<file path="config.mk">
export PLATFORM = asap7
export DESIGN_NAME = hazard_ctrl
export DESIGN_NICKNAME = d
export VERILOG_FILES = /design/src/rtl/hazard_ctrl.sv
export SDC_FILE = /design/constraint.sdc
export NUM_CORES = 1
export LEC_CHECK = 0
export BUFFER_PORTS_ARGS = -buffer_cell BUFx2_ASAP7_75t_R
export CAP_MARGIN = 20
export CORE_MARGIN = 1.2
export CORE_UTILIZATION = 45
export CORNER = BC
export DETAILED_ROUTE_END_ITERATION = 10
export PLACE_DENSITY = 0.76
export SYNTH_ARGS = -nofsm -noshare
export SYNTH_HDL_FRONTEND = slang
export SYNTH_SLANG_ARGS = --single-unit
export TNS_END_PERCENT = 100
</file>
<file path="constraint.sdc">
# times in ps, capacitances in fF
create_clock -name clk -period 560 [get_ports clk]
set_clock_uncertainty 15 [all_clocks]
set_input_delay 84 -clock clk [delete_from_list [all_inputs] [get_ports clk]]
set_output_delay 84 -clock clk [all_outputs]
set_load 5 [all_outputs]
</file>
<file path="src/rtl/hazard_ctrl.sv">
`default_nettype none
// ============================================================================
// Module      : hazard_ctrl
// Description : Pipeline hazard controller for a five-stage processor.
//               Operand forwarding, load-use stall, control-hazard flush and
//               a memory-wait freeze FSM (RUN / MEMWAIT / ERR) with a
//               timeout that latches a sticky memory error.
//               Optional build macro: HAZARD_PERF_EN adds the StallCycles
//               saturating performance counter output.
// Revision    : 1.0 - initial release
// ============================================================================
module hazard_ctrl #(
   parameter int MEM_TIMEOUT = 16
) (
   input  logic        clk,
   input  logic        reset,
   input  logic [3:0]  Ra1D,
   input  logic [3:0]  Ra2D,
   input  logic [3:0]  Ra1E,
   input  logic [3:0]  Ra2E,
   input  logic [3:0]  WA3E,
   input  logic [3:0]  WA3M,
   input  logic [3:0]  WA3W,
   input  logic        RegWriteM,
   input  logic        RegWriteW,
   input  logic        MemtoRegE,
   input  logic        PCSrcD,
   input  logic        PCSrcE,
   input  logic        PCSrcM,
   input  logic        PCSrcW,
   input  logic        BranchTakenE,
   input  logic        MemReqM,
   input  logic        MemReadyM,
   output logic [1:0]  ForwardAE,
   output logic [1:0]  ForwardBE,
   output logic        StallF,
   output logic        StallD,
   output logic        FlushD,
   output logic        FlushE,
   output logic        EnE,
   output logic        EnM,
   output logic        FlushW,
`ifdef HAZARD_PERF_EN
   output logic [31:0] StallCycles,
`endif
   output logic        MemErr
);

   // Index of the last frozen cycle before the timeout fires. The RUN cycle
   // that first sees the held-off access is frozen cycle 0.
   localparam logic [7:0] TIMEOUT_LAST = 8'(MEM_TIMEOUT - 1);

   typedef enum logic [1:0] {
      ST_RUN     = 2'd0,
      ST_MEMWAIT = 2'd1,
      ST_ERR     = 2'd2
   } state_t;

   state_t      state_q, state_d;
   logic [7:0]  wait_cnt_q, wait_cnt_d;
   logic        mem_err_q, mem_err_d;

   logic        ld_stall;
   logic        pc_pend;
   logic        mem_hold;
   logic        freeze;
   logic [7:0]  frozen_idx;

   // Operand forwarding: the younger result in Memory beats the one in Writeback.
   always_comb begin
      ForwardAE = 2'b00;
      ForwardBE = 2'b00;
      if (RegWriteM && (Ra1E == WA3M))      ForwardAE = 2'b10;
      else if (RegWriteW && (Ra1E == WA3W)) ForwardAE = 2'b01;
      if (RegWriteM && (Ra2E == WA3M))      ForwardBE = 2'b10;
      else if (RegWriteW && (Ra2E == WA3W)) ForwardBE = 2'b01;
   end

   // Hazard causes and the freeze condition (current state plus live memory handshake).
   always_comb begin
      ld_stall   = MemtoRegE && ((WA3E == Ra1D) || (WA3E == Ra2D));
      pc_pend    = PCSrcD || PCSrcE || PCSrcM;
      mem_hold   = MemReqM && !MemReadyM;
      // MEMWAIT counts frozen cycles from 1; the counter holds the previous index.
      frozen_idx = wait_cnt_q + 8'd1;
      freeze     = 1'b0;
      case (state_q)
         ST_RUN:     freeze = mem_hold;
         ST_MEMWAIT: freeze = !MemReadyM;
         ST_ERR:     freeze = 1'b1;
         default:    freeze = 1'b1;
      endcase
   end

   // Pipeline control outputs; the freeze masks every stall and flush cause.
   always_comb begin
      StallF = ld_stall || pc_pend;
      StallD = ld_stall;
      FlushD = pc_pend || PCSrcW || BranchTakenE;
      FlushE = ld_stall || BranchTakenE;
      EnE    = 1'b1;
      EnM    = 1'b1;
      FlushW = 1'b0;
      if (freeze) begin
         StallF = 1'b1;
         StallD = 1'b1;
         FlushD = 1'b0;
         FlushE = 1'b0;
         EnE    = 1'b0;
         EnM    = 1'b0;
         FlushW = 1'b1;
      end
   end

   // Wait-state FSM next state; a ready in MEMWAIT wins over the timeout.
   always_comb begin
      state_d    = state_q;
      wait_cnt_d = wait_cnt_q;
      mem_err_d  = mem_err_q;
      case (state_q)
         ST_RUN: begin
            if (mem_hold) begin
               state_d    = ST_MEMWAIT;
               wait_cnt_d = 8'd0;
            end
         end
         ST_MEMWAIT: begin
            if (MemReadyM) begin
               state_d    = ST_RUN;
               wait_cnt_d = 8'd0;
            end else if (frozen_idx == TIMEOUT_LAST) begin
               state_d    = ST_ERR;
               mem_err_d  = 1'b1;
            end else begin
               wait_cnt_d = frozen_idx;
            end
         end
         ST_ERR: begin
            state_d   = ST_ERR;
            mem_err_d = 1'b1;
         end
         default: begin
            state_d    = ST_RUN;
            wait_cnt_d = 8'd0;
         end
      endcase
   end

   // FSM state, wait counter and sticky error flag.
   always_ff @(posedge clk or negedge reset) begin
      if (!reset) begin
         state_q    <= ST_RUN;
         wait_cnt_q <= 8'd0;
         mem_err_q  <= 1'b0;
      end else begin
         state_q    <= state_d;
         wait_cnt_q <= wait_cnt_d;
         mem_err_q  <= mem_err_d;
      end
   end

   assign MemErr = mem_err_q;

`ifdef HAZARD_PERF_EN
   logic [31:0] stall_cycles_q, stall_cycles_d;

   // Saturating count of cycles in which the fetch stage is held.
   always_comb begin
      stall_cycles_d = stall_cycles_q;
      if (StallF && (stall_cycles_q != 32'hFFFF_FFFF))
         stall_cycles_d = stall_cycles_q + 32'd1;
   end

   // Performance counter register.
   always_ff @(posedge clk or negedge reset) begin
      if (!reset) stall_cycles_q <= 32'd0;
      else        stall_cycles_q <= stall_cycles_d;
   end

   assign StallCycles = stall_cycles_q;
`endif

endmodule
`default_nettype wire

</file>
# After elaboration in Yosys (flattened, before gate mapping)
# Cells that the tools add are included.
# word_totals
reg_bits	11
in_bits	40
out_inout_bits	12
wordCells	60
# op_classes
addsub	1
eq_ne	14
mux	22
bitwise_logic	1
n_reduce_logical	19
# ops
cell	count
$eq A4 B4 Y1	6
$mux W8	3
$pmux W8 S3	1
$mux W1	10
$mux W2	5
$add A8 B1 Y8 const B	1
$eq A8 B4 Y1 const B	1
$logic_or A1 B1 Y1	7
$logic_and A1 B1 Y1	6
$ne A2 B2 Y1 const B	3
$ne A3 B3 Y1 const B	2
$pmux W2 S3	1
$reduce_and A3 Y1	2
$pmux W1 S2	2
$eq A2 B1 Y1 const B	1
$eq A2 B2 Y1 const B	1
$logic_not A2 Y1	1
$reduce_and A2 Y1	1
$reduce_bool A2 Y1	1
$logic_not A1 Y1	1
$not A1 Y1	1

# Depth between registers and ports, before layout
# Gate-level depths: netlist (run 1).
# depth
depth_word	5
mapped_depth	6
mapped_depth_nobuf	5

# Worst setup path after synthesis (run 1)
# Ideal clock, no wire load.
# synth_timing
kind	input to output
start	input Ra2D[3]
end	output StallF
arrival_time_ps	199.3
t_required_ps	461.0
setup_slack_ps	261.7
stages	5
n_path_buf	0
cell_sequence	XNOR2x2 > AND4x1 > OA21x2 > OR2x2 > OR4x1
# synth_between
elab_chain_cells	5
# synth_rtl
element	line	rtl
from (decl)	18	input logic [3:0] Ra2D,
$eq A4 B4 Y1	81	ld_stall = MemtoRegE && ((WA3E == Ra1D) || (WA3E == Ra2D));
$logic_or A1 B1 Y1	81	
$logic_and A1 B1 Y1	81	
$logic_or A1 B1 Y1	97	StallF = ld_stall || pc_pend;
$mux W1	104	if (freeze) begin
to (decl)	36	output logic StallF,
# No other way between the ends.

# Worst setup path after layout (run 1)
# layout_timing
start	input WA3E[2]
end	output StallF
# layout_between
elab_chain_cells	5
word_cells_on_any_way	6
classes_between	2 x eq/ne; 1 x mux; 3 x reduce/logical
# layout_rtl
element	line	rtl
from (decl)	21	input logic [3:0] WA3E,
$eq A4 B4 Y1	81	
$logic_or A1 B1 Y1 (*)	81	
$logic_and A1 B1 Y1 (*)	81	
$logic_or A1 B1 Y1 (*)	97	
$mux W1 (*)	104	
# Mark *: on every way between the ends. The rest lies on a longest branch, timed or not.

==> results of run 1 <==
layout make-up:
| class | count | area, µm² | share of cell area [%] |
|---|---|---|---|
| Inverter | 18 | 0.831 | 4.03 |
| Timing Repair Buffer | 51 | 3.72 | 18.0 |
| Sequential cell | 11 | 4.17 | 20.2 |
| Tap cell | 40 | 1.17 | 5.65 |
| Multi-Input combinational cell | 85 | 9.99 | 48.4 |
| Tie cell | 11 | 0.481 | 2.33 |
| Clock buffer | 4 | 0.292 | 1.41 |
critical path: stages:
cell and delay [ps]:
BUFx2 13, XNOR2x2 25, AND4x1 13, OA21x2 17
OR2x2 17, OR4x1 26, BUFx2 20
metrics by stage:
step	cell area [µm²]	hold slack [ps]	total power, W	utilization (%)
floorplan	15.6	23.9	0.0000351	-
global placement	20.4	26.1	0.0000447	65.8
detailed placement	20.4	26.4	0.0000451	65.8
CTS	20.6	26.4	0.0000646	66.8
global route	20.6	27.3	0.0000668	66.8
finish	20.6	26.6	0.0000645	66.8
logic make-up after synthesis:
| kind of cell | after synthesis | synth area share, % |
|---|---|---|
| other | 1 | 0.288 |
| and+or+nand+nor | 39 | 25.3 |
| DFF | 11 | 27.5 |
| buffers and inverters | 20 | 6.44 |
| AOI/OAI and AO/OA | 25 | 18.3 |
| xor gates and xnor gates | 21 | 22.2 |
layer usage:
| layer | routed length [µm] | GRT usage [%] |
|---|---|---|
| M6 | 0 | 0 |
| M3 | 166 | 13.7 |
| M5 | 36 | 4.42 |
| M2 | 113 | 11.6 |
| M4 | 30 | 2.80 |
| M7 | 0 | 0 |
state kept, by name, summed over array words and instances, names as in the netlist:
signal and count:
wait_cnt_q 8, state_q 2, MemErr 1
cell usage after synthesis (4+ instances only):
library cell   n  area share, %
AND3x1         5            2.9
AO21x1         9            5.2
DFFASRHQNx1   11             27
INVx1         17            4.9
NOR2x1         7            4.0
OA21x2         4            2.7
OR2x2          4            2.3
OR5x1          5            3.8
XNOR2x2       13             14
XOR2x2         8            8.5
worst paths after layout:
| check | from | to | slack, ps | cells after the start |
|---|---|---|---|---|
| worst max register to register | wait_cnt_q[2]$_DFFE_PN0P_ | wait_cnt_q[5]$_DFFE_PN0P_ | 321 | 5 |
| max in group asynchronous | reset | wait_cnt_q[1]$_DFFE_PN0P_ | 480 | 1 |
| min in group asynchronous | reset | wait_cnt_q[6]$_DFFE_PN0P_ | 39 | 1 |
| worst min register to register | wait_cnt_q[4]$_DFFE_PN0P_ | wait_cnt_q[4]$_DFFE_PN0P_ | 27 | 1 |
| worst min-delay path | wait_cnt_q[4]$_DFFE_PN0P_ | wait_cnt_q[4]$_DFFE_PN0P_ | 27 | 1 |
| worst max-delay path | WA3E[2] | StallF | 246 | 7 |
placed cells by master, fill, tap and decap left out:
cell	netlist	final
AOI21x1	3	3
NAND3x1	1	1
OR3x1	2	2
INVx1	17	17
AND2x2	3	3
AND5x1	2	2
OR3x4	1	1
DFFASRHQNx1	11	11
OA211x2	1	1
XOR2x2	8	8
OR5x1	5	5
AND3x1	5	5
AO221x2	1	1
OR4x1	3	3
NOR2x1	7	7
XNOR2x2	13	13
AOI22x1	2	2
AO21x1	9	9
OR3x2	1	1
TIEHIx1	1	11
INVx4	1	1
OAI22x1	1	1
AND4x1	3	3
OA222x2	1	1
OAI21x1	3	3
OA21x2	4	4
BUFx2	2	55
OR2x2	4	4
NAND2x1	2	2
report_power, final:
part / leakage [nW] / total [W] / switching, W / internal, W
clock: 0.174 / 0.0000199 / 0.0000105 / 0.00000948
combinational: 11.6 / 0.0000232 / 0.00000880 / 0.0000144
sequential: 1.27 / 0.0000213 / 0.000000197 / 0.0000211
==> impl_metrics.yaml, run 1 <==
finish:
  fin_cells: 220
  drive_above_1_share_pct: 51.7
  diodes: 0
  syn_to_final_growth_pct: 36.0
  nNetsFinal: 221
  fillers: 173
routing:
  vias_per_cell: 5.83
  drtIter0Drc: 16
  dr.pass1.iters: 2
  routed_wl_um: 346
  drc_errors: 0
  num_vias: 1283
  wl_per_cell_um: 1.57
  postRouteAntennaNets: 0
clocking:
  cts-resized-gates: 0
  clockBufferDepth: 2
  cts_buffers: 3
  htree_num_levels: 1
  cts_setup_buffers: 0
  cts_hold_buf: 0
  clk_latency_ps: 30
  clk_pin_slew_worst_paths_ps: 15
  clkSinkCount: 11
  cts-root-buf: "BUFx2"
  cts_tree: "built"
synthesis:
  async_flop_share_pct: 100
  seq_area_frac_synth_pct: 27.5
  synth_seq_cells: 11
  syn_area_um2: 15.2
  ys.flop_type: "DFFASRHQNx1"
  syn_area_per_cell_um2: 0.130
  synthCells: 117
  yosysUniqueCellTypes: 29
  ys.warnings.count: 1
sta:
  setup_slack_ps: 246
  finalHoldViolCount: 0
  fmax_mhz: 3180
  fin_crit_ps: 314
  worst_pin_slew_ps: 49.6
  slew_headroom_pct: 84.5
  finalMaxSlewViolations: 0
  rsz0062_at_grt: "false"
  tns_ps: 0
  period_share_pct: 56.1
  finalSetupViolations: 0
floorplan:
  start_util_pct: 49.1
  io_pins: 52
  dieWidth_um: 8.21
  die_area_um2: 67.4
  core_area_um2: 30.9
  die_h_um: 8.21
  row_count: 20
worst_setup_path:
  cp.required_ps: 461
  crit_path_start_kind: "input port"
  cp_max_fo: 2
  path_class: "in2out"
  crit_arrival_ps: 215
  cp-end-kind: "output pin"
pwr:
  p_leak_nw: 13.1
  p_per_area_nw_per_um2: 3120
  vdd_drop_max_mv: 1.90
global_route:
  grt_pass1_vias: 1385
  grt_pass1_wl_um: 580
  grt_overflow: 0
  grt_start_max_net_pins: 12
  grt.total_usage_pct: 6.59
status:
  status: "complete, no violations"
place:
  post-place-cells: 216
  hpwl_um: 309
  place.port_buffers: 51
  routabilityCongestion: 0.512
  dp_slack_ps: 246
job:
  maxCapViolCount: 0
hold_path:
  min_path_type: "reg2reg"
No activity file was read; power rests on OpenSTA's default activity.
==> inputs of run 2 (changes only) <==
Settings changed: ABC_AREA set to 1, PLACE_DENSITY 0.76 to 0.74.
Clock period 560 ps to 320 ps, I/O delays scaled along.
==> run 2 against run 1 <==
  * Synthesized cell count up 21%
  * Area after synthesis up 17%
  * Design area up 13%
  * Utilization down 3.6 points
  * Via count up 13%
  * Largest power group unchanged
==> impl_metrics.yaml, run 2 <==
worst_setup_path:
  cp.required_ps: 257
  cp-startpoint: "state_q[0]$_DFFE_PN0P_"
  ff2ff_path_depth: 10
  cp-end-kind: "output pin"
  crit_arrival_ps: 202
  reg2reg_from: "wait_cnt_q[0]$_DFFE_PN0P_"
  path_class: "reg2out"
  crit_path_start_kind: "register"
  cp_max_fo: 6
  r2r_slack_ps: 86
  r2r-end: "wait_cnt_q[2]$_DFFE_PN0P_"
  endpoint: "StallF"
pwr:
  vdd_drop_max_mv: 3.52
  p_per_area_nw_per_um2: 11100
  p_leak_nw: 13.8
  p_total_w: 0.000259
  p_int_w: 0.000140
  netSwitchingPower_w: 0.000119
  pwr-share-comb_pct: 59.0
  pwr-share-seq_pct: 21.0
  swShare_pct: 46.0
  power_frac_clock_pct: 20.0
finish:
  final_common_cell: "BUFx2"
  fin_cells: 247
  drive_above_1_share_pct: 45.8
  diodes: 0
  final_cell_mix: "BUFx2 (54), NAND2x1 (22), INVx1 (21)"
  syn_to_final_growth_pct: 31.6
  top_register: "wait_cnt_q"
  largest_register_ffs: 8
  nNetsFinal: 244
clocking:
  cts_buffers: 3
  cts_hold_buf: 0
  cts_tree: "built"
  cts-root-buf: "BUFx2"
  clk_latency_ps: 30
  cts-resized-gates: 0
  cts_setup_buffers: 0
  clk_pin_slew_worst_paths_ps: 16
  clkSinkCount: 11
  htree_num_levels: 1
  clockBufferDepth: 2
floorplan:
  die_area_um2: 75.2
  io_pins: 52
  dieWidth_um: 8.67
  start_util_pct: 48.0
  die_h_um: 8.67
  core_area_um2: 36.9
  row_count: 22
sta:
  finalMaxSlewViolations: 0
  hold_ws_ps: 2.46
  finalSetupViolations: 0
  finalHoldViolCount: 0
  rsz0062_at_grt: "false"
  period_share_pct: 82.8
  fin_crit_ps: 265
  slew_headroom_pct: 82.4
  worst_pin_slew_ps: 56.2
  fmax_mhz: 3770
  tns_ps: 0
place:
  place.port_buffers: 51
  routabilityCongestion: 0.534
  hpwl_um: 336
  post-place-cells: 243
synthesis:
  ys.flop_type: "DFFASRHQNx1"
  syn_area_per_cell_um2: 0.126
  syn_area_um2: 17.7
  synth_top_cells_by_count: "NAND2x1 (22), INVx1 (21), XNOR2x2 (16), DFFASRHQNx1 (11), OAI21x1 (11)"
  yosysUniqueCellTypes: 28
  seq_area_frac_synth_pct: 23.5
  yosysTopAreaCellShare_pct: 23.5
  synthCells: 141
  ys.warnings.count: 1
  async_flop_share_pct: 100
  synth_top_area_cell: "DFFASRHQNx1"
  synth.area.top_cells: "DFFASRHQNx1 (24%), XNOR2x2 (14%), NAND2x1 (11%), OAI21x1 (7.2%), XOR2x2 (7.2%)"
  synth_seq_cells: 11
  synth.most_common_cell: "NAND2x1"
hold_path:
  min_path_type: "in2async"
routing:
  dr.pass1.iters: 2
  wl_per_cell_um: 1.53
  drtIter0Drc: 42
  routed_wl_um: 377
  num_vias: 1449
  postRouteAntennaNets: 0
  vias_per_cell: 5.87
  drc_errors: 0
global_route:
  grt_pass1_vias: 1400
  grt_overflow: 0
  grt_pass1_wl_um: 606
  grt.total_usage_pct: 6.16
  grt_start_max_net_pins: 12
job:
  maxCapViolCount: 0
status:
  status: "complete, no violations"
[run 2: cell types whose count changed after synthesis, sizes merged, moves of 2 or more]
cell   before  now
OAI21       3   11
OR4         3    1
NAND2       2   25
OR3         4    0
OR2         4    2
XNOR2      13   16
NOR3        0    2
OA21        4    1
INV        18   22
AO21        9    5
[run 2: power groups by stage]
stage | sequential [W] | clock, W | combinational (W)
2_1_floorplan | 0.0000514 | 0 | 0.000125
3_3_place_gp | 0.0000550 | 0 | 0.000151
3_5_place_dp | 0.0000554 | 0 | 0.000153
4_1_cts | 0.0000544 | 0.0000521 | 0.000153
5_1_grt | 0.0000549 | 0.0000535 | 0.000160
6_report | 0.0000545 | 0.0000519 | 0.000153
[run 2: cell type report]
cell class | count | area, µm²
fill | 199 | 13.6
multi-input combinational | 104 | 12.2
sequential | 11 | 4.17
timing repair buffer | 51 | 3.72
tap | 44 | 1.28
inverter | 22 | 1.01
tie | 11 | 0.481
clock buffer | 4 | 0.452
[run 2: kinds of logic (layout without fill, tap and decap cells)]
family / count (synthesis) / count (layout) / synth area share (%)
AO/OA/AOI/OAI: 24 / 24 / 15.2
other: 1 / 11 / 0.247
flip-flops: 11 / 11 / 23.5
XOR/XNOR: 24 / 24 / 21.7
AND/OR/NAND/NOR: 56 / 56 / 31.9
buffers and inverters: 25 / 77 / 7.33
[run 2: worst min path at each step]
stage	startpoint	slack, ps	endpoint
floorplan	reset	16	MemErr$_DFFE_PN0P_
global placement	MemErr$_DFFE_PN0P_	22	MemErr$_DFFE_PN0P_
detailed placement	MemErr$_DFFE_PN0P_	22	MemErr$_DFFE_PN0P_
CTS	reset	2	wait_cnt_q[3]$_DFFE_PN0P_
global route	reset	2	wait_cnt_q[3]$_DFFE_PN0P_
finish	reset	2	wait_cnt_q[3]$_DFFE_PN0P_
[run 2: routing by layer]
metal	GRT usage (%)	wire, µm	up-vias
M1	-	-	568
M7	0	0	-
M5	3.96	34	0
M4	1.77	42	34
M6	0	0	0
M3	11.8	171	129
M2	12.7	127	718
[run 2: per-stage QoR]
| stage | instance area (µm²) | setup WS [ps] | util (%) |
|---|---|---|---|
| 2_1_floorplan | 18.2 | 72.7 | - |
| 3_5_place_dp | 22.9 | 89.1 | 62.0 |
| 6_report | 23.3 | 54.9 | 63.2 |
| 5_1_grt | 23.3 | 47.4 | 63.2 |
| 3_3_place_gp | 22.9 | 90.4 | 62.0 |
| 4_1_cts | 23.3 | 55.0 | 63.2 |
[run 2: critical path, stage by stage, from the launching register on]
cell	delay, ps
DFFASRHQNx1	57
AND2x2	20
OA21x2	20
AO21x1	21
NAND2x1	11
OR4x1	23
BUFx2	20
==> inputs of run 3 (changes only) <==
Settings changed: PLACE_DENSITY 0.74 to 0.77.
Clock period 320 ps to 210 ps, I/O delays scaled along.
==> run 3 against run 2 <==
  * The run now ends with negative setup slack unresolved
  * Non-clock buffer count grew 27
  * First-iteration DRC count shrank 76%
  * Total power grew 82%
  * Largest power group unchanged
==> impl_metrics.yaml, run 3 (synthesis gave the netlist of run 2 again) <==
finish:
  final_common_cell: "BUFx2"
  fin_cells: 274
  final_area_um2: 26.2
  final_cell_mix: "BUFx2 (50), BUFx3 (25), NAND2x1 (21)"
  largest_register_ffs: 8
  nNetsFinal: 271
  top_register: "wait_cnt_q"
  syn_to_final_growth_pct: 48.0
  fillers: 199
  diodes: 0
  drive_above_1_share_pct: 53.9
job:
  maxCapViolCount: 0
worst_setup_path:
  crit_path_start_kind: "register"
  reg2reg_from: "wait_cnt_q[2]$_DFFE_PN0P_"
  cp-end-kind: "register"
  r2r-end: "wait_cnt_q[6]$_DFFE_PN0P_"
  cp_max_fo: 6
  r2r_slack_ps: -16
  cp.required_ps: 211
  ff2ff_path_depth: 9
  path_class: "reg2reg"
  crit_arrival_ps: 228
floorplan:
  die_h_um: 8.67
  io_pins: 52
  start_util_pct: 48.0
  row_count: 22
  dieWidth_um: 8.67
  core_area_um2: 36.9
  die_area_um2: 75.2
place:
  routabilityCongestion: 0.516
  place_area_um2: 24.2
  post-place-cells: 257
  hpwl_um: 360
  place.port_buffers: 51
pwr:
  p_total_w: 0.000473
  vdd_drop_max_mv: 5.66
  p_per_area_nw_per_um2: 18000
  p_leak_nw: 17.4
sta:
  finalHoldViolCount: 0
  setup_slack_ps: -16.5
  finalMaxSlewViolations: 0
  worst_pin_slew_ps: 47.3
  period_share_pct: 108
  rsz0062_at_grt: "true"
  slew_headroom_pct: 85.2
  fin_crit_ps: 226
  fmax_mhz: 4420
  finalSetupViolations: 14
status:
  status: "finished, violations left"
  violations: "negative setup slack"
routing:
  vias_per_cell: 5.59
  routed_wl_um: 414
  dr_wl_m3_um: 203
  drc_errors: 0
  wl_m4_um: 34
  num_vias: 1532
  wl_per_cell_um: 1.51
  postRouteAntennaNets: 0
  drtIter0Drc: 10
  wirelength_m2_um: 144
  dr.pass1.iters: 2
clocking:
  cts_buffers: 3
  clk_pin_slew_worst_paths_ps: 17
  clockBufferDepth: 2
  clk_latency_ps: 30
  cts_tree: "built"
  cts-root-buf: "BUFx2"
  clkSinkCount: 11
  htree_num_levels: 1
global_route:
  grt.total_usage_pct: 6.80
  grt_overflow: 0
  grt_pass1_vias: 1550
  grt_start_max_net_pins: 12
  grt_pass1_wl_um: 670
hold_path:
  min_path_type: "in2async"
==> run 3: cell types whose count changed in the layout (fill, tap and decap cells not counted), moves of 2 or more <==
cell,change
BUFx6f,+6
BUFx3,+25
AND2x4,+2
AND2x2,-2
BUFx2,-4
==> run 3: layout make-up <==
| cell class | count | area (µm²) | share of cell area [%] |
|---|---|---|---|
| Multi-Input combinational cell | 104 | 12.4 | 47.3 |
| Timing Repair Buffer | 78 | 6.53 | 24.9 |
| Sequential cell | 11 | 4.17 | 15.9 |
| Tap cell | 44 | 1.28 | 4.89 |
| Inverter | 22 | 1.05 | 4.00 |
| Tie cell | 11 | 0.481 | 1.84 |
| Clock buffer | 4 | 0.292 | 1.11 |
==> run 3: worst max path at each step <==
stage                                     end                       from  slack (ps)
floorplan                              StallF     state_q[0]$_DFFE_PN0P_          -7
global placement    wait_cnt_q[2]$_DFFE_PN0P_  wait_cnt_q[1]$_DFFE_PN0P_          -5
detailed placement  wait_cnt_q[0]$_DFFE_PN0P_  wait_cnt_q[0]$_DFFE_PN0P_          -8
CTS                                    StallF     state_q[1]$_DFFE_PN0P_         -16
global route                           StallF     state_q[1]$_DFFE_PN0P_         -23
finish              wait_cnt_q[6]$_DFFE_PN0P_  wait_cnt_q[2]$_DFFE_PN0P_         -16
==> run 3: routing by layer <==
layer | up-vias | track usage [%] | share of wire (%)
M1 | 622 | - | -
M2 | 783 | 13.4 | 35
M3 | 95 | 13.9 | 49
M4 | 32 | 2.47 | 8.2
M5 | 0 | 3.35 | 7.7
M6 | 0 | 0 | 0
M7 | - | 0 | 0
==> run 3: report_power, final <==
group	switching, W	internal [W]
Sequential	0.00000945	0.0000643
Combinational	0.000166	0.000179
Clock	0.0000282	0.0000253
Total	0.000204	0.000269
==> run 3: critical path, cell delays in order (launching register included) <==
cell and delay, ps:
DFFASRHQNx1 53, NOR2x1 21, NAND2x2 21, OAI21x1 15, NAND2x2 14, NAND2x1 8, OAI21x1 11, AOI21x1 20
BUFx3 21, OAI21x1 9
==> run 3: metrics by stage <==
| step | TNS [ps] | hold WS (ps) | utilization (%) | setup slack (ps) |
|---|---|---|---|---|
| global route | -227 | 7.90 | 71.1 | -23.3 |
| detailed placement | -35.8 | 21.2 | 65.7 | -7.88 |
| global placement | -19.5 | 21.0 | 65.7 | -4.78 |
| CTS | -101 | 9.29 | 69.0 | -15.6 |
| finish | -130 | 7.54 | 71.1 | -16.5 |
| floorplan | -7.33 | -0.403 | - | -7.33 |
==> run 3: what timing repair did <==
item,in CTS,in global routing
hold buffers,2,0
setup buffers,4,7
resized for setup,17,6
setup endpoints to repair,15,15
hold endpoints to repair,11,0
pin swaps,5,21
